[src/rtl/board_fsm.sv]
// N x N tic-tac-toe board controller with a synchronized move button
// and combinational pixel-to-cell lookup for the display path.
module board_fsm #(
  parameter int N    = 3,
  parameter int CELL = 128,
  parameter int GAP  = 16,
  parameter int X0   = 112,
  parameter int Y0   = 32
) (
  input  logic             clk,
  input  logic             rst,
  input  logic             button,
  input  logic [N*N-1:0]   switches,
  input  logic [9:0]       x,
  input  logic [9:0]       y,
  output logic [2*N*N-1:0] board,
  output logic             turn,
  output logic [1:0]       state,
  output logic [1:0]       winner,
  output logic             err,
  output logic             square,
  output logic             highlight,
  output logic [1:0]       mark
);

  localparam int NC    = N * N;
  localparam int PITCH = CELL + GAP;

  typedef enum logic [1:0] {
    S_PLAY  = 2'b00,
    S_CHECK = 2'b01,
    S_WIN   = 2'b10,
    S_DRAW  = 2'b11
  } state_e;

  logic            sync1_q, sync2_q, hist_q;
  logic [1:0]      vld_q, vld_d;
  logic            armed_q, armed_d;
  logic [2*NC-1:0] board_q, board_d;
  logic            turn_q, turn_d;
  state_e          state_q, state_d;
  logic [1:0]      winner_q, winner_d;
  logic            err_q, err_d;

  logic press;
  logic sel_busy;
  logic legal;
  logic win;
  logic full;

  function automatic logic [1:0] cell_at(
    input logic [2*NC-1:0] b,
    input int              i
  );
    return b[2*i +: 2];
  endfunction

  // A button held through reset must be seen low once before it counts.
  always_comb begin
    vld_d   = {vld_q[0], 1'b1};
    armed_d = armed_q | (vld_q[1] & ~sync2_q);
  end

  assign press = sync2_q & ~hist_q & armed_q;

  always_comb begin
    sel_busy = 1'b0;
    for (int i = 0; i < NC; i++) begin
      if (switches[i] && cell_at(board_q, i) != 2'b00)
        sel_busy = 1'b1;
    end
  end

  assign legal = $onehot(switches) && !sel_busy;

  always_comb begin : p_lines
    logic ln;
    win  = 1'b0;
    full = 1'b1;
    ln   = 1'b0;
    for (int i = 0; i < NC; i++) begin
      if (cell_at(board_q, i) == 2'b00)
        full = 1'b0;
    end
    for (int r = 0; r < N; r++) begin
      ln = cell_at(board_q, r*N) != 2'b00;
      for (int c = 1; c < N; c++) begin
        if (cell_at(board_q, r*N+c) != cell_at(board_q, r*N))
          ln = 1'b0;
      end
      win = win | ln;
    end
    for (int c = 0; c < N; c++) begin
      ln = cell_at(board_q, c) != 2'b00;
      for (int r = 1; r < N; r++) begin
        if (cell_at(board_q, r*N+c) != cell_at(board_q, c))
          ln = 1'b0;
      end
      win = win | ln;
    end
    ln = cell_at(board_q, 0) != 2'b00;
    for (int i = 1; i < N; i++) begin
      if (cell_at(board_q, i*N+i) != cell_at(board_q, 0))
        ln = 1'b0;
    end
    win = win | ln;
    ln = cell_at(board_q, N-1) != 2'b00;
    for (int i = 1; i < N; i++) begin
      if (cell_at(board_q, i*N+N-1-i) != cell_at(board_q, N-1))
        ln = 1'b0;
    end
    win = win | ln;
  end

  always_comb begin
    board_d  = board_q;
    turn_d   = turn_q;
    state_d  = state_q;
    winner_d = winner_q;
    err_d    = 1'b0;
    unique case (state_q)
      S_PLAY: begin
        if (press) begin
          if (legal) begin
            for (int i = 0; i < NC; i++) begin
              if (switches[i])
                board_d[2*i +: 2] = {turn_q, ~turn_q};
            end
            state_d = S_CHECK;
          end else begin
            err_d = 1'b1;
          end
        end
      end
      S_CHECK: begin
        if (win) begin
          state_d  = S_WIN;
          winner_d = {turn_q, ~turn_q};
        end else if (full) begin
          state_d  = S_DRAW;
          winner_d = 2'b00;
        end else begin
          turn_d  = ~turn_q;
          state_d = S_PLAY;
        end
      end
      S_WIN, S_DRAW: begin
        if (press) begin
          board_d  = '0;
          winner_d = 2'b00;
          turn_d   = 1'b0;
          state_d  = S_PLAY;
        end
      end
      default: state_d = S_PLAY;
    endcase
  end

  always_ff @(posedge clk or negedge rst) begin
    if (!rst) begin
      sync1_q  <= 1'b0;
      sync2_q  <= 1'b0;
      hist_q   <= 1'b0;
      vld_q    <= 2'b00;
      armed_q  <= 1'b0;
      board_q  <= '0;
      turn_q   <= 1'b0;
      state_q  <= S_PLAY;
      winner_q <= 2'b00;
      err_q    <= 1'b0;
    end else begin
      sync1_q  <= button;
      sync2_q  <= sync1_q;
      hist_q   <= sync2_q;
      vld_q    <= vld_d;
      armed_q  <= armed_d;
      board_q  <= board_d;
      turn_q   <= turn_d;
      state_q  <= state_d;
      winner_q <= winner_d;
      err_q    <= err_d;
    end
  end

  assign board  = board_q;
  assign turn   = turn_q;
  assign state  = state_q;
  assign winner = winner_q;
  assign err    = err_q;

  // 12-bit geometry keeps X0 + N*PITCH from wrapping.
  logic [11:0] xe, ye;
  logic [N-1:0] in_col, in_row;

  always_comb begin
    xe = {2'b00, x};
    ye = {2'b00, y};
    for (int k = 0; k < N; k++) begin
      in_col[k] = (xe >= 12'(X0 + k*PITCH)) &&
                  (xe <  12'(X0 + k*PITCH + CELL));
      in_row[k] = (ye >= 12'(Y0 + k*PITCH)) &&
                  (ye <  12'(Y0 + k*PITCH + CELL));
    end
  end

  always_comb begin
    square    = 1'b0;
    highlight = 1'b0;
    mark      = 2'b00;
    for (int r = 0; r < N; r++) begin
      for (int c = 0; c < N; c++) begin
        if (in_row[r] && in_col[c]) begin
          square    = 1'b1;
          highlight = switches[r*N+c];
          mark      = cell_at(board_q, r*N+c);
        end
      end
    end
  end

endmodule

[config.mk]
export PLATFORM = ihp-sg13g2
export DESIGN_NAME = board_fsm
export DESIGN_NICKNAME = d
export VERILOG_FILES = /design/src/rtl/board_fsm.sv
export SDC_FILE = /design/constraint.sdc
export NUM_CORES = 1
export LEC_CHECK = 0
export BUFFER_PORTS_ARGS = -buffer_cell sg13g2_buf_4
export CAP_MARGIN = 15
export CELL_PAD_IN_SITES_DETAIL_PLACEMENT = 1
export CELL_PAD_IN_SITES_GLOBAL_PLACEMENT = 1
export CORE_MARGIN = 35
export CORE_UTILIZATION = 42
export CTS_BUF_LIST = sg13g2_buf_16
export CTS_CLUSTER_DIAMETER = 50
export CTS_CLUSTER_SIZE = 4
export DETAILED_ROUTE_END_ITERATION = 7
export GPL_TIMING_DRIVEN = 0
export PLACE_DENSITY_LB_ADDON = 0.1
export SLEW_MARGIN = 15
export SYNTH_ARGS = -nofsm -noshare
export SYNTH_HDL_FRONTEND = slang
export SYNTH_SLANG_ARGS = --single-unit
[constraint.sdc]
create_clock -name clk -period 1.7 [get_ports clk]
set_input_delay 0.085 -clock clk [delete_from_list [all_inputs] [get_ports clk]]
set_output_delay 0.085 -clock clk [all_outputs]
set_load 0.02 [all_outputs]
* Word-level counts from Yosys, hierarchy flattened *
Index checks and enable logic that the tools add are counted.

storage, ports and cells
  logic and storage cells = 237
  output and inout port bits = 28
  register bits = 30

cells by class
  equal/unequal tests = 35
  muxes and demuxes = 90
  bitwise gates (word level) = 14
  $add $sub $neg = 8
  reduce and logical (&&, ||, !) cells = 60
  magnitude comparators = 12

operators by type and width
  operator                                                                       count
  1-bit 2-to-1 mux                                                               58
  18-bit 2-to-1 mux                                                              3
  2-bit 2-to-1 mux                                                               25
  5-bit AND reduction                                                            9
  18-bit one-hot mux with 2 select lines                                         1
  2-bit inequality test                                                          16
  10-bit by 9-bit >= comparator with 1-bit output, second input constant         3
  10-bit by 9-bit less-than comparator with 1-bit output, second input constant  3
  2-bit inequality test, second input constant                                   14
  1-bit logical AND                                                              25
  2-bit nonzero test                                                             11
  2-bit zero test                                                                10
  10-bit by 8-bit less-than comparator with 1-bit output, second input constant  2
  10-bit by 6-bit >= comparator with 1-bit output, second input constant         1
  10-bit by 7-bit >= comparator with 1-bit output, second input constant         1
  10-bit by 8-bit >= comparator with 1-bit output, second input constant         1
  10-bit less-than comparator, second input constant                             1
  1-bit by 1-bit adder with 2-bit output                                         4
  1-bit bitwise OR                                                               8
  2-bit by 2-bit adder with 3-bit output                                         2
  2-bit one-hot mux with 3 select lines                                          1
  3-bit AND reduction                                                            2
  3-bit by 3-bit adder with 4-bit output                                         1
  4-bit by 1-bit adder with 4-bit output                                         1
  other kinds (11)                                                               16

* Longest topological paths before layout *
Gate-level depths: netlist of the first run.

  depth after elaboration = 16
  mapped depth = 9

* Least setup slack after synthesis of the first run *
No wires, ideal clock.

  kind = register -> register
  from = reg board_q[5], in the netlist board[5]
  to = reg board_q[11], in the netlist board[11]
  cell stages (with the launch flop) = 10
  slack = 0.317 ns
  buffers on the path = 2
  setup time = 0.128 ns
  data required time = 1.572 ns
  data arrival time = 1.256 ns
  cell sequence = dfrbpq_1 -> buf_16 -> o21ai_1 -> nand4_1 -> nor4_1 -> nand3_1 -> a221oi_1 -> nand3_1 -> buf_4 -> o21ai_1

between the ends
  word-level cells in the longest chain between the ends = 13

RTL lines
  element                          RTL line  text
  start: declaration               39        logic [2*NC-1:0] board_q, board_d;
  start signal: assignment         177       board_q <= board_d;
  2-bit nonzero test               69        if (switches[i] && cell_at(board_q, i) != 2'b00)
  1-bit logical AND                69
  1-bit 2-to-1 mux (7 in a row)    69
  1-bit zero test                  74        assign legal = $onehot(switches) && !sel_busy;
  1-bit logical AND                74
  2-bit inequality test (no line)  n/a
  5-bit AND reduction (no line)    n/a

No other way between the ends.
A chain may end at the register's enable or synchronous reset.

* Worst setup path after layout of the first run *
  from = reg board_q[11], in the netlist board[11]
  to = reg board_q[2], in the netlist board[2]

between the ends
  word-level cells in the longest chain between the ends = 10

RTL lines
  element                          RTL line
  2-bit nonzero test               69
  1-bit logical AND                69
  1-bit 2-to-1 mux (4 in a row)    69
  1-bit zero test                  74
  1-bit logical AND                74
  2-bit inequality test (no line)  n/a
  5-bit AND reduction (no line)    n/a

No other way between the ends.

==> run summary, run 1 <==
Post-DRT Antenna Nets: 0
synth top area cells: dfrbpq_1 37%, nand2_1 8.3%, o21ai_1 7.9%
Peak Freq: 609 MHz
DP Worst Slack: -261 ps
max-fanout violation count: 0
via count: 2551
nets: 423
Tmin final: 1640 ps
cell area after layout: 5580 sq um
CTS tree: built
worst-path cell with the longest stage delay: dfrbpq_2
Synth Flop Type: dfrbpq_1
Starting Density: 0.435
WL/cell: 34.0 microns
All-Layer GR Usage: 0.0612
Post-Route Skew: 4.88 ps
Critical Path End Type: register
Max Cap Viol: 0
initial antenna violation count: 0
R2R depth: 10
area leader, netlist: dfrbpq_1
hold path depth: 1
Core ar.: 9210 sq um
clock sink count: 30
input/output buffers: 51
Via density: 6.52
Distinct cells, synth: 31
# rows: 25
Placed Area: 4960 sq um
Int Pwr: 2.33 mW
vias in the first global route: 2563
Final Hold Fails: 0
clock share of power: 0.326
Routed WL: 13300 microns
hold crit path type: in2reg
worst slew pin tran: 333 ps
post-synthesis register bit count: 30
CTS Root Cell: buf_16
CP required: 1710 ps
area of the mapped netlist: 4010 sq um
Slew Limit Fails: 0
Startpoint Class: register
fin worst setup slack: 56.7 ps
Reg2Reg Launch Point: board[11]$_DFFE_PN0P_
fin util: 0.606
Worst-path clk slew: 20 ps
worst stage delay on the critical path: 190 ps
Die Span Y: 168 microns
TritonCTS Buffers: 9
Mean Syn Cell Area: 13.9 sq um
hold path startpoint: button
kind of critical path: reg2reg
num ports: 60
combinational power share: 0.305
htree depth: 3
P_leak: 234 nW
hold bufs inserted after CTS: 0
Metal3 routed WL: 5100 microns
endpoints failing setup: 0
GPL Wtd Cong: 0.499
Max VDD drop: 0.00526 V
share of post-route cells with drive strength above 1: 0.240
initial DRC count: 166
synth cell count leaders: 46 x nand2_1, 35 x o21ai_1, 30 x dfrbpq_1, 22 x nand3_1, 21 x nor2_1
clk buf depth: 2
CP max FO: 8
worst reg-to-reg setup slack: 60 ps
first-pass GRT wire length: 19300 microns
Metal4 wire len: 836 microns
synth-to-layout area growth: 39.3%
ANT cells: 0
Tcrit/Tclk final: 0.967
Post-Syn Nets: 321
largest net degree at the start of global routing: 9
total gr overflow: 0
outcome: completed
Hold WS: 15.9 ps
Worst-Skew Late Latency: 160 ps
PwrDens: 571 nW/um^2
hold worst-path end: sync1_q$_DFF_PN0_
hpwl dp: 9640 microns
crit path cell chain: buf_8 -> o21ai_1 -> nand4_1 -> nor4_2 -> nand3_1 -> a221oi_1 -> nand3_1 -> buf_4 -> buf_4 -> o21ai_1
num tapcells: 0
die span in x: 168 microns
total number of yosys warnings: 1
Syn Inst Count: 289
switching part of the total: 0.269
switching pwr: 0.858 mW
Metal2 Wirelength: 7340 microns
DRC: 0
register area share after synthesis: 0.367
count leader, synth: nand2_1
worst endpoint data arrival time: 1660 ps
Yosys top cell area share: 0.367
Die Area: 28100 sq um
Pre-antenna DRT Iters: 4
FF-to-FF End: board[2]$_DFFE_PN0P_
max_slew headroom: 0.867
Design Power: 3.19 mW
Sequential Power Share: 0.369
==> cell families (layout without fill, tap and decap cells) <==
logic type,after synthesis,after routing,share of synthesized area
xor gates and xnor gates,7,7,0.0254
and+or+nand+nor,151,151,0.333
muxes,1,1,0.00453
other,1,1,0.00181
buffers and inverters,30,132,0.0965
AOI/OAI and AO/OA,69,69,0.172
DFF,30,30,0.367
==> sequential cells by signal, summed over array words and instances (netlist names) <==
register  count
board        18
state         2
vld_q         2
winner        2
armed_q       1
err           1
hist_q        1
sync1_q       1
sync2_q       1
turn          1
==> how the worst max path moves through the flow <==
stage / from / endpoint / slack (ps) / cells past startpoint
floorplan: board[5]$_DFFE_PN0P_ / board[11]$_DFFE_PN0P_ / 320 / 9
global placement: board[5]$_DFFE_PN0P_ / board[11]$_DFFE_PN0P_ / 80 / 9
detailed placement: board[5]$_DFFE_PN0P_ / board[11]$_DFFE_PN0P_ / -260 / 11
CTS: board[11]$_DFFE_PN0P_ / board[11]$_DFFE_PN0P_ / 7 / 11
global route: board[0]$_DFFE_PN0P_ / board[6]$_DFFE_PN0P_ / -50 / 10
finish: board[11]$_DFFE_PN0P_ / board[2]$_DFFE_PN0P_ / 60 / 10
==> per-stage QoR <==
step                instances  setup TNS (ps)
global route              391            -265
CTS                       385               0
floorplan                 289               0
finish                    391               0
global placement          340               0
detailed placement        369           -3770
==> critical path, delay by kind of cell, from the launching register on <==
family	cells	cell delay [ps]
AO/OA/AOI/OAI	3	410
buffers and inverters	3	300
flip-flops	1	190
AND/OR/NAND/NOR	4	600
==> layer usage <==
metal,vias to the layer above,share of wire,global-route usage
Metal1,1246,-,-
Metal3,118,0.38,0.0859
Metal4,0,0.063,0.000773
Metal5,-,0,0
Metal2,1187,0.55,0.167
==> cell type report <==
type                    count  area, sq um
fillers                   630         3630
flip-flops and latches     30         1480
repair buffers             96         1290
tie cells                   1         7.26
clock buffers               9          408
plain buffers              12          154
multi-input cells         228         2160
clock inverters             2         10.9
inverters                  13         70.8
==> placed cells by master, fill, tap and decap left out, types with 5 or more instances in the layout <==
master,Yosys,final
buf_4,5,58
nand2_1,46,46
o21ai_1,35,35
buf_1,4,31
dfrbpq_1,30,24
nand3_1,22,22
nor2_1,21,20
a22oi_1,17,17
inv_1,13,15
nor3_1,13,13
or3_1,12,12
buf_16,2,12
a21oi_1,10,10
nor2b_1,8,8
buf_2,0,8
buf_8,4,6
nand2b_1,6,6
dfrbpq_2,0,6
nor4_1,6,5
==> power by group through the flow <==
stage	Clock (mW)	Sequential (mW)	Combinational (mW)
final	1.04	1.18	0.973
after global routing	1.08	1.19	1.05
after CTS	1.05	1.16	0.924
after detailed placement	0	1.17	0.880
after global placement	0	1.20	0.769
after floorplan	0	1.22	0.419
==> timing repair <==
action | in CTS | in global routing
endpoints found under the setup margin | 18 | 20
pin swaps | 3 | 11
setup buffers | 6 | 13
resized for setup | 19 | 25
Power figures use the tool's default switching activity.
==> run 2, diff against run 1 <==
--- a/config.mk
+++ b/config.mk
@@ -9,7 +9,7 @@
 export CAP_MARGIN = 15
 export CELL_PAD_IN_SITES_DETAIL_PLACEMENT = 1
 export CELL_PAD_IN_SITES_GLOBAL_PLACEMENT = 1
-export CORE_MARGIN = 35
+export CORE_ASPECT_RATIO = 0.6
 export CORE_UTILIZATION = 42
 export CTS_BUF_LIST = sg13g2_buf_16
 export CTS_CLUSTER_DIAMETER = 50
==> run 2 against run 1 <==
  * Combinational power increased by 4%
  * Clock skew fell by 1.4 ps
  * Final cell count rose by 2.3%
  * Global-route usage up 3.8 points
  * Critical path depth grew 2
  * Cell area is 2.0% higher
  * Worst hold slack gained 9.1 ps
==> run summary, run 2 (same netlist as run 1, synthesis figures left out) <==
outcome: completed
largest net degree at the start of global routing: 9 (unchanged)
synth-to-layout area growth: 42.0%
initial DRC count: 178 (+7.2%)
nets: 432 (+2.1%)
commonest non-fill, non-tap cell in the layout: buf_4
FF+latch area: 1480 sq um (unchanged)
multi-input combinational cell area: 2170 sq um (+0.50%)
Peak Freq: 618 MHz (+1.5%)
Startpoint Class: register
Crit path depth: 12 (+2)
kind of critical path: reg2reg
DRC: 0 (unchanged)
worst slew pin tran: 387 ps (+53.7 ps)
Die Area: 17800 sq um (-37%)
first-pass GRT wire length: 19700 microns (+1.8%)
Core ar.: 9030 sq um (-1.9%)
# rows: 19 (-24%)
CTS tree: built
Worst-path clk slew: 20 ps (about the same)
num ports: 60 (unchanged)
Tcrit/Tclk final: 0.952 (-0.0144)
ANT cells: 0 (unchanged)
Max VDD drop: 0.00724 V (+38%)
CP required: 1720 ps (about the same)
Slew Limit Fails: 0 (unchanged)
hold crit path type: in2reg
worst stage delay on the critical path: 180 ps (about the same)
input/output buffers: 51 (unchanged)
TritonCTS Buffers: 9 (unchanged)
max_slew headroom: 0.846 (-0.0214)
Max Cap Viol: 0 (unchanged)
endpoints failing setup: 0 (unchanged)
max-fanout violation count: 0 (unchanged)
crit path cell chain: buf_1 -> buf_2 -> nor2_2 -> nor2_1 -> nor4_2 -> nand3_1 -> a221oi_1 -> buf_2 -> nand3_1 -> buf_4 -> buf_16 -> o21ai_1
PwrDens: 565 nW/um^2 (-1.0%)
Final Hold Fails: 0 (unchanged)
cell area after layout: 5690 sq um (+2.0%)
vias in the first global route: 2712 (+5.8%)
hold bufs inserted after CTS: 0 (unchanged)
Worst-Skew Late Latency: 160 ps (about the same)
WL/cell: 32.4 microns (-4.7%)
Largest register FFs: 18 (unchanged)
Post-DRT Antenna Nets: 0 (unchanged)
clk buf depth: 2 (unchanged)
via count: 2586 (+1.4%)
Pre-antenna DRT Iters: 4 (unchanged)
GPL Wtd Cong: 0.491 (-1.6%)
CP max FO: 8 (unchanged)
hold path depth: 1 (unchanged)
Tmin final: 1620 ps (-24.4 ps)
fin util: 0.630 (+0.0239)
R2R depth: 12 (+2)
CTS Root Cell: buf_16
total gr overflow: 0 (unchanged)
htree depth: 3 (unchanged)
initial antenna violation count: 0 (unchanged)
worst endpoint data arrival time: 1640 ps (-20 ps)
CP Buf/Inv Count: 5 (+2)
Top delay family on crit path: buffers and inverters
Routed WL: 12900 microns (-2.5%)
die span in x: 161 microns (-3.9%)
unrepaired setup endpoints after global routing: yes
num tapcells: 0 (unchanged)
Die Span Y: 111 microns (-34%)
Via density: 6.47 (-0.91%)
Post-Route Skew: 3.50 ps (-1.38 ps)
most frequent cells in the layout: 58 x buf_4, 46 x nand2_1, 42 x buf_1, 35 x o21ai_1, 24 x dfrbpq_1
All-Layer GR Usage: 0.0990 (+0.0378)
Critical Path End Type: register
share of post-route cells with drive strength above 1: 0.233 (-0.00791)
fill count: 620 (-1.6%)
Placed Area: 4960 sq um (+0.15%)
hpwl dp: 9270 microns (-3.9%)
worst-path cell with the longest stage delay: dfrbpq_1
clock sink count: 30 (unchanged)
P_leak: 213 nW (-8.9%)
Starting Density: 0.444 (+0.00848)
==> run 2: area by class of cell <==
| type | instances | share of cell area |
|---|---|---|
| inverters | 13 | 0.0124 |
| clock buffers | 9 | 0.0717 |
| tie cells | 1 | 0.00128 |
| repair buffers | 105 | 0.244 |
| multi-input cells | 228 | 0.381 |
| plain buffers | 12 | 0.0271 |
| flip-flops and latches | 30 | 0.260 |
| clock inverters | 2 | 0.00191 |
==> run 2: power by group <==
part / switching (mW) / internal [mW] / total (mW)
combinational: 0.521 / 0.486 / 1.01
clock: 0.258 / 0.770 / 1.03
sequential: 0.0870 / 1.09 / 1.18
total: 0.866 / 2.35 / 3.22
==> run 2: worst register-to-register path, stage delays in order, from the launching register on <==
cell	delay (ps)
dfrbpq_1	180
buf_1	110
buf_2	150
nor2_2	90
nor2_1	60
nor4_2	170
nand3_1	100
a221oi_1	100
buf_2	120
nand3_1	100
buf_4	120
buf_16	80
o21ai_1	100
==> run 2: stage by stage <==
step	instances	power [mW]	hold WS (ps)	worst slack (ps)	TNS [ps]
final	400	3.22	25.0	81.1	0
after global routing	400	3.34	7.00	-46.9	-155
after CTS	388	3.13	12.8	0.365	0
after detailed placement	370	2.05	178	-310	-4590
after global placement	340	1.96	177	73.1	0
after floorplan	289	1.64	117	317	0
==> run 2: final timing paths <==
kind | endpoint | startpoint | slack, ps
setup reg to reg | board[1]$_DFFE_PN0P_ | board[12]$_DFFE_PN0P_ | 80
hold / removal | sync1_q$_DFF_PN0_ | button | 20
max in group asynchronous | armed_q$_DFF_PN0_ | rst | 1050
hold reg to reg | sync2_q$_DFF_PN0_ | sync1_q$_DFF_PN0_ | 190
min in group asynchronous | err$_DFF_PN0_ | rst | 270
setup / recovery | board[1]$_DFFE_PN0P_ | board[12]$_DFFE_PN0P_ | 80
==> run 2: routing by layer <==
| metal | GRT usage | up-vias | wire length, microns |
|---|---|---|---|
| Metal1 | - | 1265 | - |
| Metal2 | 0.234 | 1199 | 6170 |
| Metal3 | 0.167 | 118 | 6010 |
| Metal4 | 0.00335 | 4 | 735 |
| Metal5 | 0 | - | 34 |
==> run 2: what timing repair did <==
action                                  CTS  global route
pin swaps                                 6            16
resized for setup                        24            21
setup buffers                             8            20
endpoints found under the setup margin   18            24
==> run 3, diff against run 2 <==
--- a/config.mk
+++ b/config.mk
@@ -5,18 +5,19 @@
 export SDC_FILE = /design/constraint.sdc
 export NUM_CORES = 1
 export LEC_CHECK = 0
-export BUFFER_PORTS_ARGS = -buffer_cell sg13g2_buf_4
 export CAP_MARGIN = 15
 export CELL_PAD_IN_SITES_DETAIL_PLACEMENT = 1
 export CELL_PAD_IN_SITES_GLOBAL_PLACEMENT = 1
 export CORE_ASPECT_RATIO = 0.6
-export CORE_UTILIZATION = 42
+export CORE_UTILIZATION = 48
 export CTS_BUF_LIST = sg13g2_buf_16
 export CTS_CLUSTER_DIAMETER = 50
 export CTS_CLUSTER_SIZE = 4
 export DETAILED_ROUTE_END_ITERATION = 7
+export DONT_BUFFER_PORTS = 1
 export GPL_TIMING_DRIVEN = 0
 export PLACE_DENSITY_LB_ADDON = 0.1
+export SKIP_CTS_REPAIR_TIMING = 1
 export SLEW_MARGIN = 15
 export SYNTH_ARGS = -nofsm -noshare
 export SYNTH_HDL_FRONTEND = slang
==> run 3 against run 2 <==
  * The flow now finishes with violations (negative setup slack)
  * Clock power is essentially flat
  * First-iteration DRC count is 2.8% higher
  * Sequential power increased by 7%
  * Die area decreased by 9.2%
  * Maximum frequency decreased by 5.6%
  * Non-clock buffer count decreased by 70
  * Flip-flop and latch count stayed put
  * Clock skew is 1.7 ps lower
  * Via count is 9.3% lower
  * Sequential share of layout area is 4.1 points higher
  * Count of clock-buffer cells in the layout unchanged
  * Worst hold slack worse by 0.74 ps
==> run summary, run 3 (same netlist as run 1, synthesis figures left out) <==
crit path cell chain: buf_8 -> buf_4 -> o21ai_1 -> nand4_1 -> nor4_2 -> nand3_1 -> a221oi_1 -> buf_2 -> nand3_1 -> buf_4 -> buf_16 -> buf_1 -> o21ai_1
worst endpoint data arrival time: 1750 ps (+110 ps)
hpwl dp: 8210 microns (-11%)
Largest register FFs: 18 (unchanged)
Max VDD drop: 0.0187 V (+160%)
GPL Wtd Cong: 0.474 (-3.4%)
initial antenna violation count: 0 (unchanged)
failing checks: negative setup slack
Slew Limit Fails: 0 (unchanged)
input/output buffers: 0 (-100%)
Post-Route Skew: 1.78 ps (-1.72 ps)
first-pass GRT wire length: 16800 microns (-15%)
switching pwr: 0.799 mW (-7.8%)
largest net degree at the start of global routing: 31 (+22)
Startpoint Class: register
total gr overflow: 0 (unchanged)
Tcrit/Tclk final: 1.01 (+0.0564)
Pre-antenna DRT Iters: 4 (unchanged)
unrepaired setup endpoints after global routing: yes
# rows: 18 (-1)
CTS Root Cell: buf_16
CP required: 1730 ps (about the same)
P_leak: 196 nW (-8.0%)
DRC: 0 (unchanged)
setup TNS: -25.9 ps (-25.9 ps)
worst slew pin tran: 404 ps (+17.4 ps)
vias in the first global route: 2344 (-14%)
Die Span Y: 106 microns (-4.4%)
switching part of the total: 0.263 (-0.00665)
synth-to-layout area growth: 23.1%
Tmin final: 1710 ps (+95.9 ps)
Die Area: 16200 sq um (-9.2%)
Sequential Power Share: 0.415 (+0.048)
worst stage delay on the critical path: 210 ps (+30 ps)
Final Hold Fails: 0 (unchanged)
TritonCTS Buffers: 9 (unchanged)
nets: 362 (-16%)
clock sink count: 30 (unchanged)
Max Cap Viol: 0 (unchanged)
die span in x: 153 microns (-5.1%)
endpoints failing setup: 3 (+3)
DP Worst Slack: -400 ps (-89.4 ps)
Routed WL: 11400 microns (-12%)
Post-DRT Antenna Nets: 0 (unchanged)
Int Pwr: 2.24 mW (-4.6%)
num ports: 60 (unchanged)
Worst-Skew Late Latency: 160 ps (about the same)
CP Buf/Inv Count: 6 (+1)
WL/cell: 34.7 microns (+7.2%)
clk buf depth: 2 (unchanged)
fin worst setup slack: -14.8 ps (-95.9 ps)
initial DRC count: 183 (+2.8%)
CP max FO: 8 (unchanged)
commonest non-fill, non-tap cell in the layout: nand2_1
clock share of power: 0.342 (+0.022)
PwrDens: 617 nW/um^2 (+9.1%)
most frequent cells in the layout: 46 x nand2_1, 35 x o21ai_1, 22 x nand3_1, 22 x dfrbpq_1
htree depth: 3 (unchanged)
hold crit path type: in2async
outcome: finished, violations left
worst-path cell with the longest stage delay: dfrbpq_2
max_slew headroom: 0.839 (-0.00693)
ANT cells: 0 (unchanged)
fill count: 537 (-13%)
Starting Density: 0.501 (+0.0571)
share of post-route cells with drive strength above 1: 0.145 (-0.0870)
Top delay family on crit path: buffers and inverters
combinational power share: 0.242 (-0.071)
Via density: 7.11 (+9.9%)
All-Layer GR Usage: 0.0940 (-0.00496)
num tapcells: 0 (unchanged)
max-fanout violation count: 0 (unchanged)
CTS tree: built
kind of critical path: reg2reg
Core ar.: 8000 sq um (-11%)
Worst-path clk slew: 20 ps (about the same)
Design Power: 3.04 mW (-5.4%)
Peak Freq: 583 MHz (-5.6%)
Critical Path End Type: register
via count: 2345 (-9.3%)
==> run 3: final timing paths <==
check / start / to / slack (ps) / cells past startpoint
max: board[3]$_DFFE_PN0P_ / board[0]$_DFFE_PN0P_ / -10 / 13
min: rst / state[0]$_DFFE_PN0P_ / 20 / 0
max reg2reg: board[3]$_DFFE_PN0P_ / board[0]$_DFFE_PN0P_ / -10 / 13
min reg2reg: sync1_q$_DFF_PN0_ / sync2_q$_DFF_PN0_ / 190 / 0
max in group asynchronous: rst / hist_q$_DFF_PN0_ / 1640 / 0
min in group clk: switches[3] / board[7]$_DFFE_PN0P_ / 50 / 2
==> run 3: area by class of cell <==
| type | instances | area (sq um) | share of cell area |
|---|---|---|---|
| plain buffers | 17 | 316 | 0.0640 |
| inverters | 13 | 70.8 | 0.0143 |
| multi-input cells | 228 | 2170 | 0.440 |
| flip-flops and latches | 30 | 1480 | 0.301 |
| clock inverters | 2 | 10.9 | 0.00221 |
| tie cells | 1 | 7.26 | 0.00147 |
| repair buffers | 30 | 463 | 0.0938 |
| clock buffers | 9 | 408 | 0.0828 |
==> run 3: worst reg2reg max path: stages (launching register included) <==
cell,delay (ps)
dfrbpq_2,210
buf_8,90
buf_4,100
o21ai_1,110
nand4_1,160
nor4_2,140
nand3_1,120
a221oi_1,110
buf_2,140
nand3_1,80
buf_4,100
buf_16,80
buf_1,80
o21ai_1,80
==> run 3: metal layers <==
metal   wire length [microns]  share of wire  global-route usage  up-vias
Metal5                     15         0.0013                   0        -
Metal4                    440          0.038                   0        4
Metal3                   5460           0.48               0.162       88
Metal2                   5530           0.48               0.222     1131
Metal1                      -              -                   -     1122
==> run 3: stage by stage <==
stage / instances / area, sq um / hold WS, ps / utilization
after detailed placement: 310 / 4160 / 117 / 0.520
final: 330 / 4930 / 24.2 / 0.616
after floorplan: 289 / 4010 / 117 / -
after CTS: 321 / 4580 / -50.7 / 0.572
after global placement: 289 / 4010 / 117 / 0.501
after global routing: 330 / 4930 / 18.3 / 0.616
==> run 3: power groups by stage <==
stage               registers [mW]  logic [mW]  clock network [mW]
floorplan                     1.22       0.419                   0
global placement              1.28       0.512                   0
detailed placement            1.26       0.587                   0
CTS                           1.26       0.594                1.05
global route                  1.28       0.794                1.07
finish                        1.26       0.737                1.04
